===== config.mk =====
export PLATFORM = asap7
export DESIGN_NAME = serial_adder_flat
export DESIGN_NICKNAME = d
export VERILOG_FILES = /design/src/rtl/serial_adder_if.sv /design/src/rtl/serial_adder.sv /design/src/flat_wrapper.sv
export SDC_FILE = /design/constraint.sdc
export NUM_CORES = 1
export LEC_CHECK = 0
export ABC_AREA = 1
export BUFFER_PORTS_ARGS = -buffer_cell BUFx3_ASAP7_75t_R
export CAP_MARGIN = 20
export CELL_PAD_IN_SITES_DETAIL_PLACEMENT = 1
export CELL_PAD_IN_SITES_GLOBAL_PLACEMENT = 1
export CORE_ASPECT_RATIO = 0.75
export CORE_UTILIZATION = 42
export CORNER = BC
export DETAILED_ROUTE_END_ITERATION = 8
export PLACE_DENSITY_LB_ADDON = 0.1
export SLEW_MARGIN = 0
export SYNTH_ARGS = -nofsm -noshare
export SYNTH_HDL_FRONTEND = slang
export SYNTH_SLANG_ARGS = --single-unit

===== constraint.sdc =====
# times in ps, capacitances in fF
create_clock -name clk -period 375 [get_ports clk]
set_input_delay 93.75 -clock clk [delete_from_list [all_inputs] [get_ports clk]]
set_output_delay 93.75 -clock clk [all_outputs]
set_load 10 [all_outputs]

===== src/rtl/serial_adder_if.sv =====
// Handshake and operand/result bundle between a controller and serial_adder.
// The controller drives the master side. The adder drives the slave side.
interface serial_adder_if #(
    parameter int WIDTH = 8
);
    logic             start;
    logic [WIDTH-1:0] a;
    logic [WIDTH-1:0] b;
    logic             cin;
    logic             busy;
    logic             done;
    logic [WIDTH-1:0] sum;
    logic             cout;
    logic             overflow;

    modport master (
        output start, a, b, cin,
        input  busy, done, sum, cout, overflow
    );

    modport slave (
        input  start, a, b, cin,
        output busy, done, sum, cout, overflow
    );
endinterface


===== src/rtl/serial_adder.sv =====
// Digit-serial adder: one DIGIT-bit slice plus a registered carry produce
// A + B + cin over WIDTH/DIGIT cycles, with a start/busy/done handshake.
module serial_adder #(
    parameter int WIDTH = 8,
    parameter int DIGIT = 1
) (
    input  logic          clk,
    input  logic          rst,
    serial_adder_if.slave bus
);
    localparam int N     = (DIGIT > 0) ? WIDTH / DIGIT : 1;
    localparam int CNT_W = (N > 1) ? $clog2(N) : 1;

    generate
        if ((WIDTH < 1) || (DIGIT < 1) || ((WIDTH % DIGIT) != 0)) begin : gBadParams
            $error("serial_adder: DIGIT must be >= 1 and divide WIDTH exactly");
        end
    endgenerate

    typedef enum logic [1:0] {
        IDLE,
        ADD,
        DONE
    } state_t;

    state_t           state_q;
    logic [WIDTH-1:0] aSr_q;
    logic [WIDTH-1:0] bSr_q;
    logic [WIDTH-1:0] sumSr_q;
    logic             carry_q;
    logic             aMsb_q;
    logic             bMsb_q;
    logic             busy_q;
    logic             done_q;
    logic             overflow_q;
    logic [CNT_W-1:0] cnt_q;

    logic [DIGIT:0]   digit_d;
    logic [WIDTH-1:0] sumSr_d;
    logic             lastDigit_d;

    // New digits enter at the top, so the first digit lands at the bottom after N shifts.
    always_comb begin
        digit_d     = {1'b0, aSr_q[DIGIT-1:0]} + {1'b0, bSr_q[DIGIT-1:0]}
                    + {{DIGIT{1'b0}}, carry_q};
        sumSr_d     = (WIDTH'(digit_d[DIGIT-1:0]) << (WIDTH - DIGIT)) | (sumSr_q >> DIGIT);
        lastDigit_d = (cnt_q == CNT_W'(N - 1));
    end

    always_ff @(posedge clk or posedge rst) begin
        if (rst) begin
            state_q    <= IDLE;
            aSr_q      <= '0;
            bSr_q      <= '0;
            sumSr_q    <= '0;
            carry_q    <= 1'b0;
            aMsb_q     <= 1'b0;
            bMsb_q     <= 1'b0;
            busy_q     <= 1'b0;
            done_q     <= 1'b0;
            overflow_q <= 1'b0;
            cnt_q      <= '0;
        end else begin
            case (state_q)
                IDLE: begin
                    if (bus.start) begin
                        aSr_q   <= bus.a;
                        bSr_q   <= bus.b;
                        carry_q <= bus.cin;
                        aMsb_q  <= bus.a[WIDTH-1];
                        bMsb_q  <= bus.b[WIDTH-1];
                        cnt_q   <= '0;
                        busy_q  <= 1'b1;
                        state_q <= ADD;
                    end
                end
                ADD: begin
                    sumSr_q <= sumSr_d;
                    aSr_q   <= aSr_q >> DIGIT;
                    bSr_q   <= bSr_q >> DIGIT;
                    carry_q <= digit_d[DIGIT];
                    cnt_q   <= cnt_q + 1'b1;
                    // The incoming digit's top bit becomes the sum MSB on this final edge.
                    if (lastDigit_d) begin
                        overflow_q <= (aMsb_q == bMsb_q) && (digit_d[DIGIT-1] != aMsb_q);
                        done_q     <= 1'b1;
                        state_q    <= DONE;
                    end
                end
                DONE: begin
                    done_q  <= 1'b0;
                    busy_q  <= 1'b0;
                    state_q <= IDLE;
                end
                default: begin
                    state_q <= IDLE;
                end
            endcase
        end
    end

    assign bus.busy     = busy_q;
    assign bus.done     = done_q;
    assign bus.sum      = sumSr_q;
    assign bus.cout     = carry_q;
    assign bus.overflow = overflow_q;
endmodule


===== src/flat_wrapper.sv =====
// flat-port wrapper written by rule: the top's interface ports become plain ports
module serial_adder_flat 
#(
    parameter int WIDTH = 8,
    parameter int DIGIT = 1
)
  (clk, rst, bus_start, bus_a, bus_b, bus_cin, bus_busy, bus_done, bus_sum, bus_cout, bus_overflow);
  serial_adder_if #(.WIDTH(WIDTH)) bus_i ();
  input  logic clk;
  input  logic rst;
  input wire logic [$bits(bus_i.start)-1:0] bus_start;
  input wire logic [$bits(bus_i.a)-1:0] bus_a;
  input wire logic [$bits(bus_i.b)-1:0] bus_b;
  input wire logic [$bits(bus_i.cin)-1:0] bus_cin;
  output wire logic [$bits(bus_i.busy)-1:0] bus_busy;
  output wire logic [$bits(bus_i.done)-1:0] bus_done;
  output wire logic [$bits(bus_i.sum)-1:0] bus_sum;
  output wire logic [$bits(bus_i.cout)-1:0] bus_cout;
  output wire logic [$bits(bus_i.overflow)-1:0] bus_overflow;
  assign bus_i.start = bus_start;
  assign bus_i.a = bus_a;
  assign bus_i.b = bus_b;
  assign bus_i.cin = bus_cin;
  assign bus_busy = bus_i.busy;
  assign bus_done = bus_i.done;
  assign bus_sum = bus_i.sum;
  assign bus_cout = bus_i.cout;
  assign bus_overflow = bus_i.overflow;
  serial_adder #(.WIDTH(WIDTH), .DIGIT(DIGIT)) u_core (.clk(clk), .rst(rst), .bus(bus_i));
endmodule

==> results, run 1 <==
- The run finished with clean final reports.
- The synthesized netlist devotes 0.7523% of its cell area to adder and majority cells.
- Traced cell by cell, the critical path runs through INVx1 -> BUFx3.
- The classification of the worst-slack hold path is flop to flop.
- The area growth from synthesis to layout is 21.71%.
- The final-report max-slew violation count came to 0.
- In this run the count of I/O pins placed on the die edge is 32.
- Clock tree synthesis found a total of 35 sinks.
- Clock tree synthesis inserted a total of 5 buffers.
- The area share of xor/xnor cells in the synthesized design is 0.5911%.
- Across the run, the number of max-cap violations was 0.
- Dividing the synthesized area by the synthesized cell count gives 0.1436 um2.
- The power per unit of standard cell area is 26180 nW/um2.
- The net count of the finished layout is 276.
- The total buffers and inverters traversed by the critical path is 2.
- The height of the chip is 8.961 um.
- The largest family of logic cells by synthesized area is simple AND/OR/NAND/NOR gates.
- The HPWL after detailed placement is 318.4 um.
- The fill cell total of the finished layout is 460.
- The top cell types in the final layout, fill and taps aside, are NOR2x1, DFFASRHQNx1, TIEHIx1.
- The violation count after the first detailed-route iteration is 59.
- In this run the static leakage power is roughly 16 nW.
- The slew at the pin closest to its max-slew limit is 189.9 ps.
- In this run the standard cell core region covers 62.33 um2.
- The count of final setup violators is 0.
- The share of the synthesized area in compound gates (AO/OA/AOI/OAI) is approximately 14%.
- The remaining antenna violation count is 0.
- The worst-case IR drop observed on VDD is 0.005159 V.
- The synthesized design contains 35 register bits.
- Data on the critical path is required at its endpoint by 281 ps.
- The overall die width is 11.28 um.
- The kind of cell with the highest combined delay along the critical path is flip-flops.
- The synthesized netlist contains 23 unique library cells.
- The sequential cell area fraction in the yosys report is 48.90%.
- The number of global-route vias before repair is 1683.
- Overall power consumption after layout is estimated at 0.0008645 W.
- The worst setup path is launched from a flop.
- At the worst endpoint, the arrival time is 125 ps.
- The most common cell after layout, fill and taps aside is NOR2x1.
- On the worst path, the slowest cell contributes a delay of between 40 and 50 ps.
- In this run the post-CTS setup repair buffer count came out at 0.
- Across every metal layer, demand over resource in global routing totals 5.931%.
- The share of post-route cells with drive strength above 1 is 23.53%.
- The count of endpoints failing hold in the final timing report is 0.
- Measured against its own limit, the worst slew margin works out to 40.65%.
- The largest net degree at the start of global routing is 50.
- Subtracting the final worst setup slack from the clock period gives roughly 220 ps.
- Across all setup checks in the final design, the least slack found is between 150 and 200 ps.
- For this run, design rule violations remaining after detail routing come to 0.
- Counting along the longest clock path gives a buffer depth of 2.
- The aggregate negative setup slack is 0 ps.
- The wire length of the first global-routing pass is 747 um.
- The setup path with the least slack is of type flop to output port.
- The endpoint class of the critical path is an output port.
- The cell row count is 25.
- The slowest cell on the critical path is DFFASRHQNx1.
- The hold buffer count at cts is 0.
- The number of gates resized after cts is 0.
- The number of antenna repair diodes is 0.
- The worst slack at placement is 139.0 ps.
- The total of warnings raised by yosys is 1.
- The CTS tree is built.
- The clock edge transition at the registers on the reported setup and hold paths is 23 ps.
- Setup repair after global routing left no endpoint under its margin.
- The congestion estimate from routability-driven global placement came to between 0.5 and 0.6.
- The final clock period utilization by the worst path is 58.23%.
- The peak fanout along the critical path is 2.
- The later pin in the worst-skew pair is clocked with a latency of 38 ps.
- The die covers 101.1 um2.
- The quantity of I/O buffers inserted on ports is 31.
- The first detailed-routing pass ran for 2 iterations.
- The root buffer selected by CTS is BUFx2.
- The starting density of the core is 43.53%.
- The via-per-instance ratio is 5.420.
- The gate count after technology mapping is 189.
- The total number of H-tree levels is 2.
- The average wire per cell in the routed design is between 1 and 1.5 um.
- The total global routing overflow is 0.
- The mapped netlist covers about 27 um2.
- The maximum clock frequency is 4580 MHz.
- Clock skew on the completed layout was measured at 2.766 ps.
- The total length of routed wires is 437 um.
- The total number of vias is 1653.
- Of the total synthesized cell area, the portion taken by AND, OR, NAND and NOR gates is between 20% and 30%.
## report_power, final
group	internal, W	switching, W
registers	0.000234	0.0000534
logic	0.000183	0.000300
clock network	0.0000479	0.0000462
total	0.000465	0.000399
## layer usage
layer	wire, um	vias to the layer above	share of wire, %	GRT usage (%)
M1	-	669	-	-
M2	187	898	43	13.88
M3	199	58	46	10.57
M4	30	28	6.9	2.437
M5	20	0	4.6	2.367
M6	0	0	0	0
M7	0	-	0	0
## metrics by stage
step                      cell area [um2]  hold WS (ps)  cells  utilization, %
after global placement              31.99         38.25    297           51.32
after CTS                           32.76         38.62    304           52.56
after floorplan                     28.62         37.10    223               -
after global routing                33.02         39.65    305           52.98
final                               33.02         38.31    305           52.98
after detailed placement            31.99         38.51    297           51.32
## cells by family after synthesis
family / after synthesis
other: 1
adder cells (fa/ha/maj): 1
XOR/XNOR: 1
flip-flops: 35
AO/OA/AOI/OAI: 36
AND/OR/NAND/NOR: 85
buffers and inverters: 30
## worst register-to-register path: cells and delay by family, from the launching register on
kind	cells	stage delay, ps
flip-flops	1	59
AND/OR/NAND/NOR	3	138
AO/OA/AOI/OAI	1	8
## cell type report
type / count / area (um2) / share of cell area [%]
Clock buffer: 7 / 0.7727 / 2.340
Inverter: 22 / 1.006 / 3.046
Multi-Input combinational cell: 123 / 11.93 / 36.11
Sequential cell: 35 / 13.27 / 40.18
Tap cell: 50 / 1.458 / 4.415
Tie cell: 35 / 1.531 / 4.636
Timing Repair Buffer: 33 / 3.062 / 9.272
## sequential cells by signal, indices dropped and copies added (netlist names)
signal / count
u_core.bus.sum: 8
u_core.bus.busy: 1
u_core.cnt_q: 3
u_core.state_q: 2
u_core.bus.done: 1
u_core.bus.cout: 1
u_core.aSr_q: 8
u_core.bus.overflow: 1
u_core.aMsb_q: 1
u_core.bSr_q: 8
u_core.bMsb_q: 1
## cells in the mapped netlist
cell type     n  area share, %
NOR2x1       43             14
DFFASRHQNx1  35             49
NAND2x1      23            7.4
INVx1        20            3.2
AND2x2       15            4.8
AOI21x1      15            6.4
AO21x1       10            3.2
OAI21x1       9            3.9
BUFx3         3           0.97
BUFx6f        3            1.6
AND3x1        1           0.32
BUFx2         1           0.27
BUFx4f        1           0.43
FAx1          1           0.75
INVx2         1           0.21
INVx3         1           0.27
NAND2x2       1           0.54
NAND3x1       1           0.59
NOR3x1        1           0.59
OA21x2        1           0.38
OAI22x1       1           0.54
TIEHIx1       1           0.16
XNOR2x2       1           0.59
## worst paths after layout
kind                                                from                            end  slack [ps]  depth (start not counted)
max in group asynchronous                            rst  u_core.state_q[1]$_DFFE_PP0P_         243                          3
min reg2reg                  u_core.bus.done$_DFFE_PP0P_    u_core.bus.done$_DFFE_PP0P_          38                          1
min                          u_core.bus.done$_DFFE_PP0P_    u_core.bus.done$_DFFE_PP0P_          38                          1
max                          u_core.bus.cout$_DFFE_PP0P_                       bus_cout         157                          2
max reg2reg                u_core.state_q[1]$_DFFE_PP0P_    u_core.bSr_q[5]$_DFFE_PP0P_         167                          4
min in group asynchronous                            rst    u_core.aSr_q[5]$_DFFE_PP0P_          75                          2
(Power assumes the default switching activity.)
==> inputs of run 2 (changes only) <==
--- a/config.mk
+++ b/config.mk
@@ -5,7 +5,7 @@
 export SDC_FILE = /design/constraint.sdc
 export NUM_CORES = 1
 export LEC_CHECK = 0
-export ABC_AREA = 1
+export ABC_AREA = 0
 export BUFFER_PORTS_ARGS = -buffer_cell BUFx3_ASAP7_75t_R
 export CAP_MARGIN = 20
 export CELL_PAD_IN_SITES_DETAIL_PLACEMENT = 1
==> constraint.sdc (replaced) <==
# times in ps, capacitances in fF
create_clock -name clk -period 210 [get_ports clk]
set_input_delay 52.5 -clock clk [delete_from_list [all_inputs] [get_ports clk]]
set_output_delay 52.5 -clock clk [all_outputs]
set_load 10 [all_outputs]
==> run 2 against run 1 <==
  * Setup slack lost 130 ps
  * Largest cell class unchanged
  * Hold slack got worse by 13 ps
  * Synthesized area is 3.9% lower
  * Critical path depth grew 4
  * Via count grew 9.7%
  * Sequential share of layout area increased by 1.7 points
  * Non-clock buffer count up 3
==> results, run 2 <==
- The power per unit of standard cell area is 50920 nW/um2 (was 26180 nW/um2).
- The latest clock arrival within the worst-skew pair is 39 ps (was 38 ps).
- The standard cell core area came to 58.79 um2 (was 62.33 um2).
- The M4 global-route usage came to 2.472% (was 2.437%).
- The height of the chip is 8.824 um (was 8.961 um).
- The M2 track utilization from global routing was 15.62% (was 13.88%).
- The share of post-route cells with drive strength above 1 came to 31.17% (was 23.53%).
- The fraction of power consumed by sequential logic is 32.1% (was 33.2%).
- The cell-internal power is 0.0009400 W (was 0.0004650 W).
- The number of buffers added by the clock tree synthesis step came to 5 (unchanged).
- The sink count of the clock tree is 35 (unchanged).
- The combinational group share of total power is 58.0% (was 55.9%).
- The net switching power of the design is 0.0006716 W (was 0.0003994 W).
- The endpoint class of the critical path is a flop (was output port).
- The first-pass iteration count of the detailed router is 3 (was 2).
- The wire length of the first global-routing pass is 802 um (was 747 um).
- The largest net degree at the start of global routing is 36 (was 50).
- The average wire per cell in the routed design is 1.661 um (was 1.433 um).
- The type of the setup path with the least slack was flop to flop (was flop to output port).
- The slew at the pin closest to its max-slew limit is 83.13 ps (was 189.9 ps).
- The count of endpoints failing hold in the final timing report is 0 (unchanged).
- The remaining antenna violation count was 0 (unchanged).
- The CTS tree is built (unchanged).
- The final RePlAce weighted congestion is 0.5097 (was 0.5255).
- The number of antenna repair diodes is 0 (unchanged).
- The overall die width is 11.10 um (was 11.28 um).
- The classification of the worst-slack hold path is primary input to flop (was flop to flop).
- The worst hold margin is 25.66 ps (was 38.31 ps).
- The critical path arrival is 210 ps (was 125 ps).
- The M3 usage is 11.33% (was 10.57%).
- The number of global-route vias before repair is 1748 (was 1683).
- Most frequent cells in the layout: INVx1, DFFASRHQNx1, TIEHIx1 (was NOR2x1, DFFASRHQNx1, TIEHIx1).
- The deepest clock path buffer count is 2 (unchanged).
- The cell row count is 24 (was 25).
- The root buffer selected by CTS is BUFx2 (unchanged).
- The proportion of power drawn by the clock network is 9.9% (was 10.9%).
- Commonest cells in the synthesized netlist: INVx1, DFFASRHQNx1, OR3x1 (was NOR2x1, DFFASRHQNx1, NAND2x1).
- The required time of the worst setup path is 235 ps (was 281 ps).
- The switching power as a share of total power came to 41.67% (was 46.20%).
- The clock edge transition at the registers on the reported setup and hold paths was 23 ps (about the same).
- The largest vdd supply drop is 0.01069 V (was 0.005159 V).
- The max-slew headroom at the worst pin is 74.02% (was 40.65%).
- The half-perimeter wire length after placement is 348.2 um (was 318.4 um).
- The share of async-settable or async-resettable flops after synthesis is 100.0% (unchanged).
- The cell with the most instances after synthesis is INVx1 (was NOR2x1).
- The layer carrying the most global-route usage is M2 (unchanged).
- The starting density of the core came to 44.37% (was 43.53%).
- The count of distinct cell types in the synthesized netlist is 24 (was 23).
- The I/O pin count was 32 (unchanged).
- The setup skew after layout is 3.510 ps (was 2.766 ps).
- The synthesis-stage register bit count was 35 (unchanged).
- The net count reported at finish was 267 (was 276).
- The most common cell after layout, fill and taps aside is INVx1 (was NOR2x1).
- The aggregate global-route resource usage is 6.555% (was 5.931%).
- The area of the die is 97.94 um2 (was 101.1 um2).
- The sequential cell area fraction in the yosys report is 50.87% (was 48.90%).
- The hold buffer count at cts was 0 (unchanged).
- The final clock period utilization by the worst path is 88.30%.
- The final-report max-slew violation count came to 0 (unchanged).
- The kind of start point of the critical path is a flop (unchanged).
- The total number of vias is 1814 (was 1653).
- The number of gates resized after cts is 0 (unchanged).
- The max-capacitance violation count is 0 (unchanged).
- The top-area cell type share of the netlist area is 50.87% (was 48.90%).
- Run status: completed (unchanged).
- The aggregate negative setup slack is 0 ps (unchanged).
- The final routed DRC violation total is 0 (unchanged).
- The total length of routed wires was 490 um (was 437 um).
- The violation count after the first detailed-route iteration came to 26 (was 59).
- Leading post-synthesis cells by cell area: DFFASRHQNx1, OR3x1, OA211x2 (was DFFASRHQNx1, NOR2x1, NAND2x1).
- The peak fanout along the critical path came to 2 (unchanged).
- The post-CTS setup buffer count is 0 (unchanged).
- The smallest clock period supported by the final layout is computed as 185.4 ps.
- The gate count after technology mapping was 179 (was 189).
- RSZ-0062 raised after global routing: false (unchanged).
- The most used flip-flop cell after synthesis was DFFASRHQNx1 (unchanged).
- Based on the critical path, the design can be clocked at up to 5393 MHz.
- The cell type with the largest total area after synthesis is DFFASRHQNx1 (unchanged).
- The total of warnings raised by yosys is 1 (unchanged).
- The quantity of I/O buffers inserted on ports was 31 (unchanged).
- The via-per-instance ratio is 6.149 (was 5.420).
- The synthesized area divided by synthesized cell count is 0.1457 um2 (was 0.1436 um2).
- The area of the mapped netlist was 26.08 um2 (was 27.13 um2).
- The total global routing overflow came to 0 (unchanged).
- The total number of H-tree levels came to 2 (unchanged).
- The static power due to leakage came to 14.93 nW (was 15.54 nW).
- The relative area change from synthesis to final layout is 21.35% (was 21.71%).
- The count of final setup violators came to 0 (unchanged).
==> run 2: cell count changes in the layout (fill, tap and decap cells not counted), sizes merged, moves of 10 or more <==
cell and change:
AND2 -12, INV +17, NAND2 -20, NOR2 -40, OA21 +10, OA211 +16
OR3 +25
==> run 2: cell families (layout without fill, tap and decap cells) <==
kind of cell               Yosys count  count (layout)  synth area share (%)
and+or+nand+nor                     40              40                 13.75
buffers and inverters               49              83                 12.13
other                                1              35                0.1677
AOI/OAI and AO/OA                   53              53                 22.30
DFF                                 35              35                 50.87
adders and majority gates            1               1                0.7826
==> run 2: worst paths after layout <==
path,start,to,slack (ps),depth (start not counted)
max in group asynchronous,rst,u_core.bus.done$_DFFE_PP0P_,150,3
min,bus_b[7],u_core.bSr_q[7]$_DFFE_PP0P_,26,2
min in group asynchronous,rst,u_core.aSr_q[2]$_DFFE_PP0P_,36,3
max,u_core.bus.cout$_DFFE_PP0P_,u_core.bus.overflow$_DFFE_PP0P_,25,6
max reg2reg,u_core.bus.cout$_DFFE_PP0P_,u_core.bus.overflow$_DFFE_PP0P_,25,6
min reg2reg,u_core.bSr_q[2]$_DFFE_PP0P_,u_core.bSr_q[2]$_DFFE_PP0P_,39,1
==> run 2: stage by stage <==
step                      total power (W)  area (um2)  utilization [%]  setup slack, ps  std cells
after floorplan                  0.001370       27.57                -            5.932        213
after global placement           0.001460       30.91            52.58            32.17        287
after detailed placement         0.001467       30.91            52.58            27.40        287
after CTS                        0.001622       31.65            53.84            23.24        295
after global routing             0.001672       31.65            53.84            18.25        295
final                            0.001612       31.65            53.84            24.57        295
==> run 2: power groups by stage <==
stage / combinational, W / clock [W] / sequential, W
after floorplan: 0.000859 / 0 / 0.000511
after detailed placement: 0.000940 / 0 / 0.000526
final: 0.000936 / 0.000159 / 0.000517
after CTS: 0.000943 / 0.000161 / 0.000518
after global routing: 0.000976 / 0.000170 / 0.000526
after global placement: 0.000935 / 0 / 0.000525
==> run 2: cell type report <==
| class | count | area, um2 |
|---|---|---|
| Multi-Input combinational cell | 94 | 9.608 |
| Timing Repair Buffer | 36 | 3.324 |
| Sequential cell | 35 | 13.27 |
| Tap cell | 48 | 1.400 |
| Inverter | 39 | 1.779 |
| Fill cell | 414 | 27.13 |
| Tie cell | 35 | 1.531 |
| Clock buffer | 8 | 0.7436 |
==> run 2: routing by layer <==
layer  up-vias  wire length (um)
M1         687                 -
M2        1006               208
M3          98               214
M4          23                45
M5           0                21
M6           0                 0
M7           -                 0
==> run 2: worst max-delay path, stage by stage (launching register included) <==
cell	delay, ps
DFFASRHQNx1	49
INVx1	17
FAx1	40
INVx1	13
OR3x1	21
OA211x2	26
NOR2x1	7
==> inputs of run 3 (changes only) <==
--- a/config.mk
+++ b/config.mk
@@ -11,9 +11,11 @@
 export CELL_PAD_IN_SITES_DETAIL_PLACEMENT = 1
 export CELL_PAD_IN_SITES_GLOBAL_PLACEMENT = 1
 export CORE_ASPECT_RATIO = 0.75
+export CORE_MARGIN = 2
 export CORE_UTILIZATION = 42
 export CORNER = BC
 export DETAILED_ROUTE_END_ITERATION = 8
+export GPL_TIMING_DRIVEN = 0
 export PLACE_DENSITY_LB_ADDON = 0.1
 export SLEW_MARGIN = 0
 export SYNTH_ARGS = -nofsm -noshare
==> run 3 against run 2 <==
  * Fmax is 5.7% lower
  * Core utilization is 2.0 points higher
  * Largest cell class unchanged
  * Sequential cell count stayed put
==> results, run 3 (synthesized netlist as in run 2, its figures left out) <==
- Run status: completed (unchanged).
- The standard cell core area is 58.44 um2 (was 58.79 um2).
- The kind of start point of the critical path is a flop (unchanged).
- The final-report max-slew violation count is 0 (unchanged).
- The count of endpoints failing hold in the final timing report came to 0 (unchanged).
- The launch point of the worst hold path is bus_b[7] (unchanged).
- The cell row count was 24 (unchanged).
- The final clock period utilization by the worst path is 93.64% (was 88.30%).
- The area of the die is 141.8 um2 (was 97.94 um2).
- The number of buffers added by the clock tree synthesis step is 5 (unchanged).
- Most frequent cells in the layout: INVx1, DFFASRHQNx1, TIEHIx1 (unchanged).
- The sink count of the clock tree is 35 (unchanged).
- The static power due to leakage is 16.13 nW (was 14.93 nW).
- The total length of routed wires is 528 um (was 490 um).
- The cell depth of the worst min-delay path is 2 (unchanged).
- The critical register-to-register path startpoint was u_core.bus.cout$_DFFE_PP0P_ (unchanged).
- The M3 wire length is 221 um (was 214 um).
- The final RePlAce weighted congestion came to 0.5261 (was 0.5097).
- The starting density of the core is 44.64% (was 44.37%).
- The count of final setup violators is 0 (unchanged).
- The remaining antenna violation count is 0 (unchanged).
- The aggregate negative setup slack is 0 ps (unchanged).
- The final routed DRC violation total is 0 (unchanged).
- The critical path arrival is 222 ps (was 210 ps).
- The worst min-delay path endpoint is u_core.bSr_q[7]$_DFFE_PP0P_ (unchanged).
- The overall die width is 13.10 um (was 11.10 um).
- The root buffer selected by CTS is BUFx2 (unchanged).
- The number of gates resized after cts was 0 (unchanged).
- The relative area change from synthesis to final layout was 25.10% (was 21.35%).
- The quantity of I/O buffers inserted on ports is 31 (unchanged).
- Chain of cells forming the critical path: INVx1 -> FAx1 -> INVx1 -> OR3x1 -> OA211x2 -> NOR2x1 (unchanged).
- The peak fanout along the critical path is 2 (unchanged).
- The total number of vias is 1863 (was 1814).
- The cell occurring most often along the worst timing path is INVx1 (unchanged).
- The latest clock arrival within the worst-skew pair was 38 ps (was 39 ps).
- The routed length on M2 is 239 um (was 208 um).
- The slack of the worst reg-to-reg path is 13 ps (was 25 ps).
- The total global routing overflow is 0 (unchanged).
- The I/O pin count is 32 (unchanged).
- The max-slew headroom at the worst pin came to 59.89% (was 74.02%).
- The classification of the worst-slack hold path is primary input to flop (unchanged).
- The time the worst path needs with I/O delays and setup is 196.6 ps (was 185.4 ps).
- The number of antenna repair diodes is 0 (unchanged).
- The first-pass iteration count of the detailed router was 2 (was 3).
- The hold buffer count at cts is 0 (unchanged).
- The via-per-instance ratio is 6.189 (was 6.149).
- The deepest clock path buffer count is 2 (unchanged).
- The number of cell instances on the worst register-to-register path is 6 (unchanged).
- The height of the chip is 10.82 um (was 8.824 um).
- The half-perimeter wire length after placement was 391.9 um (was 348.2 um).
- The power per unit of standard cell area is 51080 nW/um2 (was 50920 nW/um2).
- The wire length of the first global-routing pass came to 857 um (was 802 um).
- The worst slack at placement is 15.79 ps (was 27.40 ps).
- The CTS tree is built (unchanged).
- The required time of the worst setup path was 235 ps (about the same).
- The amount of wire on M4 after detailed routing is 43 um (was 45 um).
- The endpoint class of the critical path is a flop (unchanged).
- The largest net degree at the start of global routing is 36 (unchanged).
- The slowest cell on the critical path is DFFASRHQNx1 (unchanged).
- The setup skew after layout came to 2.712 ps (was 3.510 ps).
- The net count reported at finish is 273 (was 267).
- The maximum single-stage delay on the critical path came to 49 ps (about the same).
- The aggregate global-route resource usage is 4.808% (was 6.555%).
- RSZ-0062 raised after global routing: false (unchanged).
- The violation count after the first detailed-route iteration is 76 (was 26).
- The max-capacitance violation count is 0 (unchanged).
- The total number of H-tree levels is 2 (unchanged).
- The post-CTS setup buffer count is 0 (unchanged).
- The maximum clock frequency is 5085 MHz (was 5393 MHz).
- The average wire per cell in the routed design is 1.754 um (was 1.661 um).
- The largest vdd supply drop was 0.01097 V (was 0.01069 V).
- The most common cell after layout, fill and taps aside is INVx1 (unchanged).
- The slew at the pin closest to its max-slew limit is 128.4 ps (was 83.13 ps).
- The clock edge transition at the registers on the reported setup and hold paths was 24 ps (was 23 ps).
- The number of global-route vias before repair is 1763 (was 1748).
- The worst reg2reg path endpoint is u_core.bus.overflow$_DFFE_PP0P_ (unchanged).
- The type of the setup path with the least slack is flop to flop (unchanged).
- The share of post-route cells with drive strength above 1 is 32.81% (was 31.17%).
- The worst path setup slack after routing is 13.35 ps (was 24.57 ps).
==> run 3: report_power, final <==
part / internal [W] / switching (W) / total (W) / leakage [nW]
sequential: 0.000428 / 0.0000828 / 0.000511 / 4.12
combinational: 0.000476 / 0.000521 / 0.000997 / 11.5
clock: 0.0000761 / 0.0000828 / 0.000159 / 0.533
==> run 3: how the worst max path moves through the flow <==
stage	start	endpoint	cells past startpoint
2_1_floorplan	u_core.bus.cout$_DFFE_PP0P_	u_core.bus.overflow$_DFFE_PP0P_	6
3_3_place_gp	u_core.bus.cout$_DFFE_PP0P_	u_core.bus.overflow$_DFFE_PP0P_	6
3_5_place_dp	u_core.bus.cout$_DFFE_PP0P_	u_core.bus.overflow$_DFFE_PP0P_	6
4_1_cts	u_core.bus.cout$_DFFE_PP0P_	u_core.bus.overflow$_DFFE_PP0P_	6
5_1_grt	u_core.bus.cout$_DFFE_PP0P_	u_core.bus.overflow$_DFFE_PP0P_	6
6_report	u_core.bus.cout$_DFFE_PP0P_	u_core.bus.overflow$_DFFE_PP0P_	6
==> run 3: through the flow <==
| stage | area, um2 | power, W | util [%] | instances | hold slack [ps] |
|---|---|---|---|---|---|
| final | 32.63 | 0.001667 | 55.84 | 301 | 25.22 |
| after global routing | 32.63 | 0.001730 | 55.84 | 301 | 23.55 |
| after CTS | 32.43 | 0.001678 | 55.49 | 300 | 24.51 |
| after detailed placement | 31.68 | 0.001523 | 54.22 | 292 | 38.75 |
| after global placement | 31.68 | 0.001513 | 54.22 | 292 | 38.29 |
| after floorplan | 27.57 | 0.001370 | - | 213 | 37.21 |
==> run 3: routing by layer <==
layer  global-route usage (%)  up-vias  part of all wire (%)
M1                          -      698                     -
M2                      12.16     1056                    45
M3                      7.973       86                    42
M4                      1.819       23                   8.1
M5                      1.727        0                   4.4
M6                          0        0                     0
M7                          0        -                     0
==> run 3: worst max-delay path, delay by kind of cell (launching register included) <==
family          cells  cell delay [ps]
buf+inv             2               33
flops               1               49
compound gates      1               26
fa+ha+maj           1               46
simple gates        2               30
==> run 3: area by class of cell <==
class | instances | area, um2
fill | 428 | 25.81
clock buffer | 8 | 0.7436
timing repair buffer | 32 | 2.916
buffer | 10 | 1.385
inverter | 39 | 1.779
multi-input combinational | 94 | 9.608
sequential | 35 | 13.27
tap | 48 | 1.400
tie | 35 | 1.531
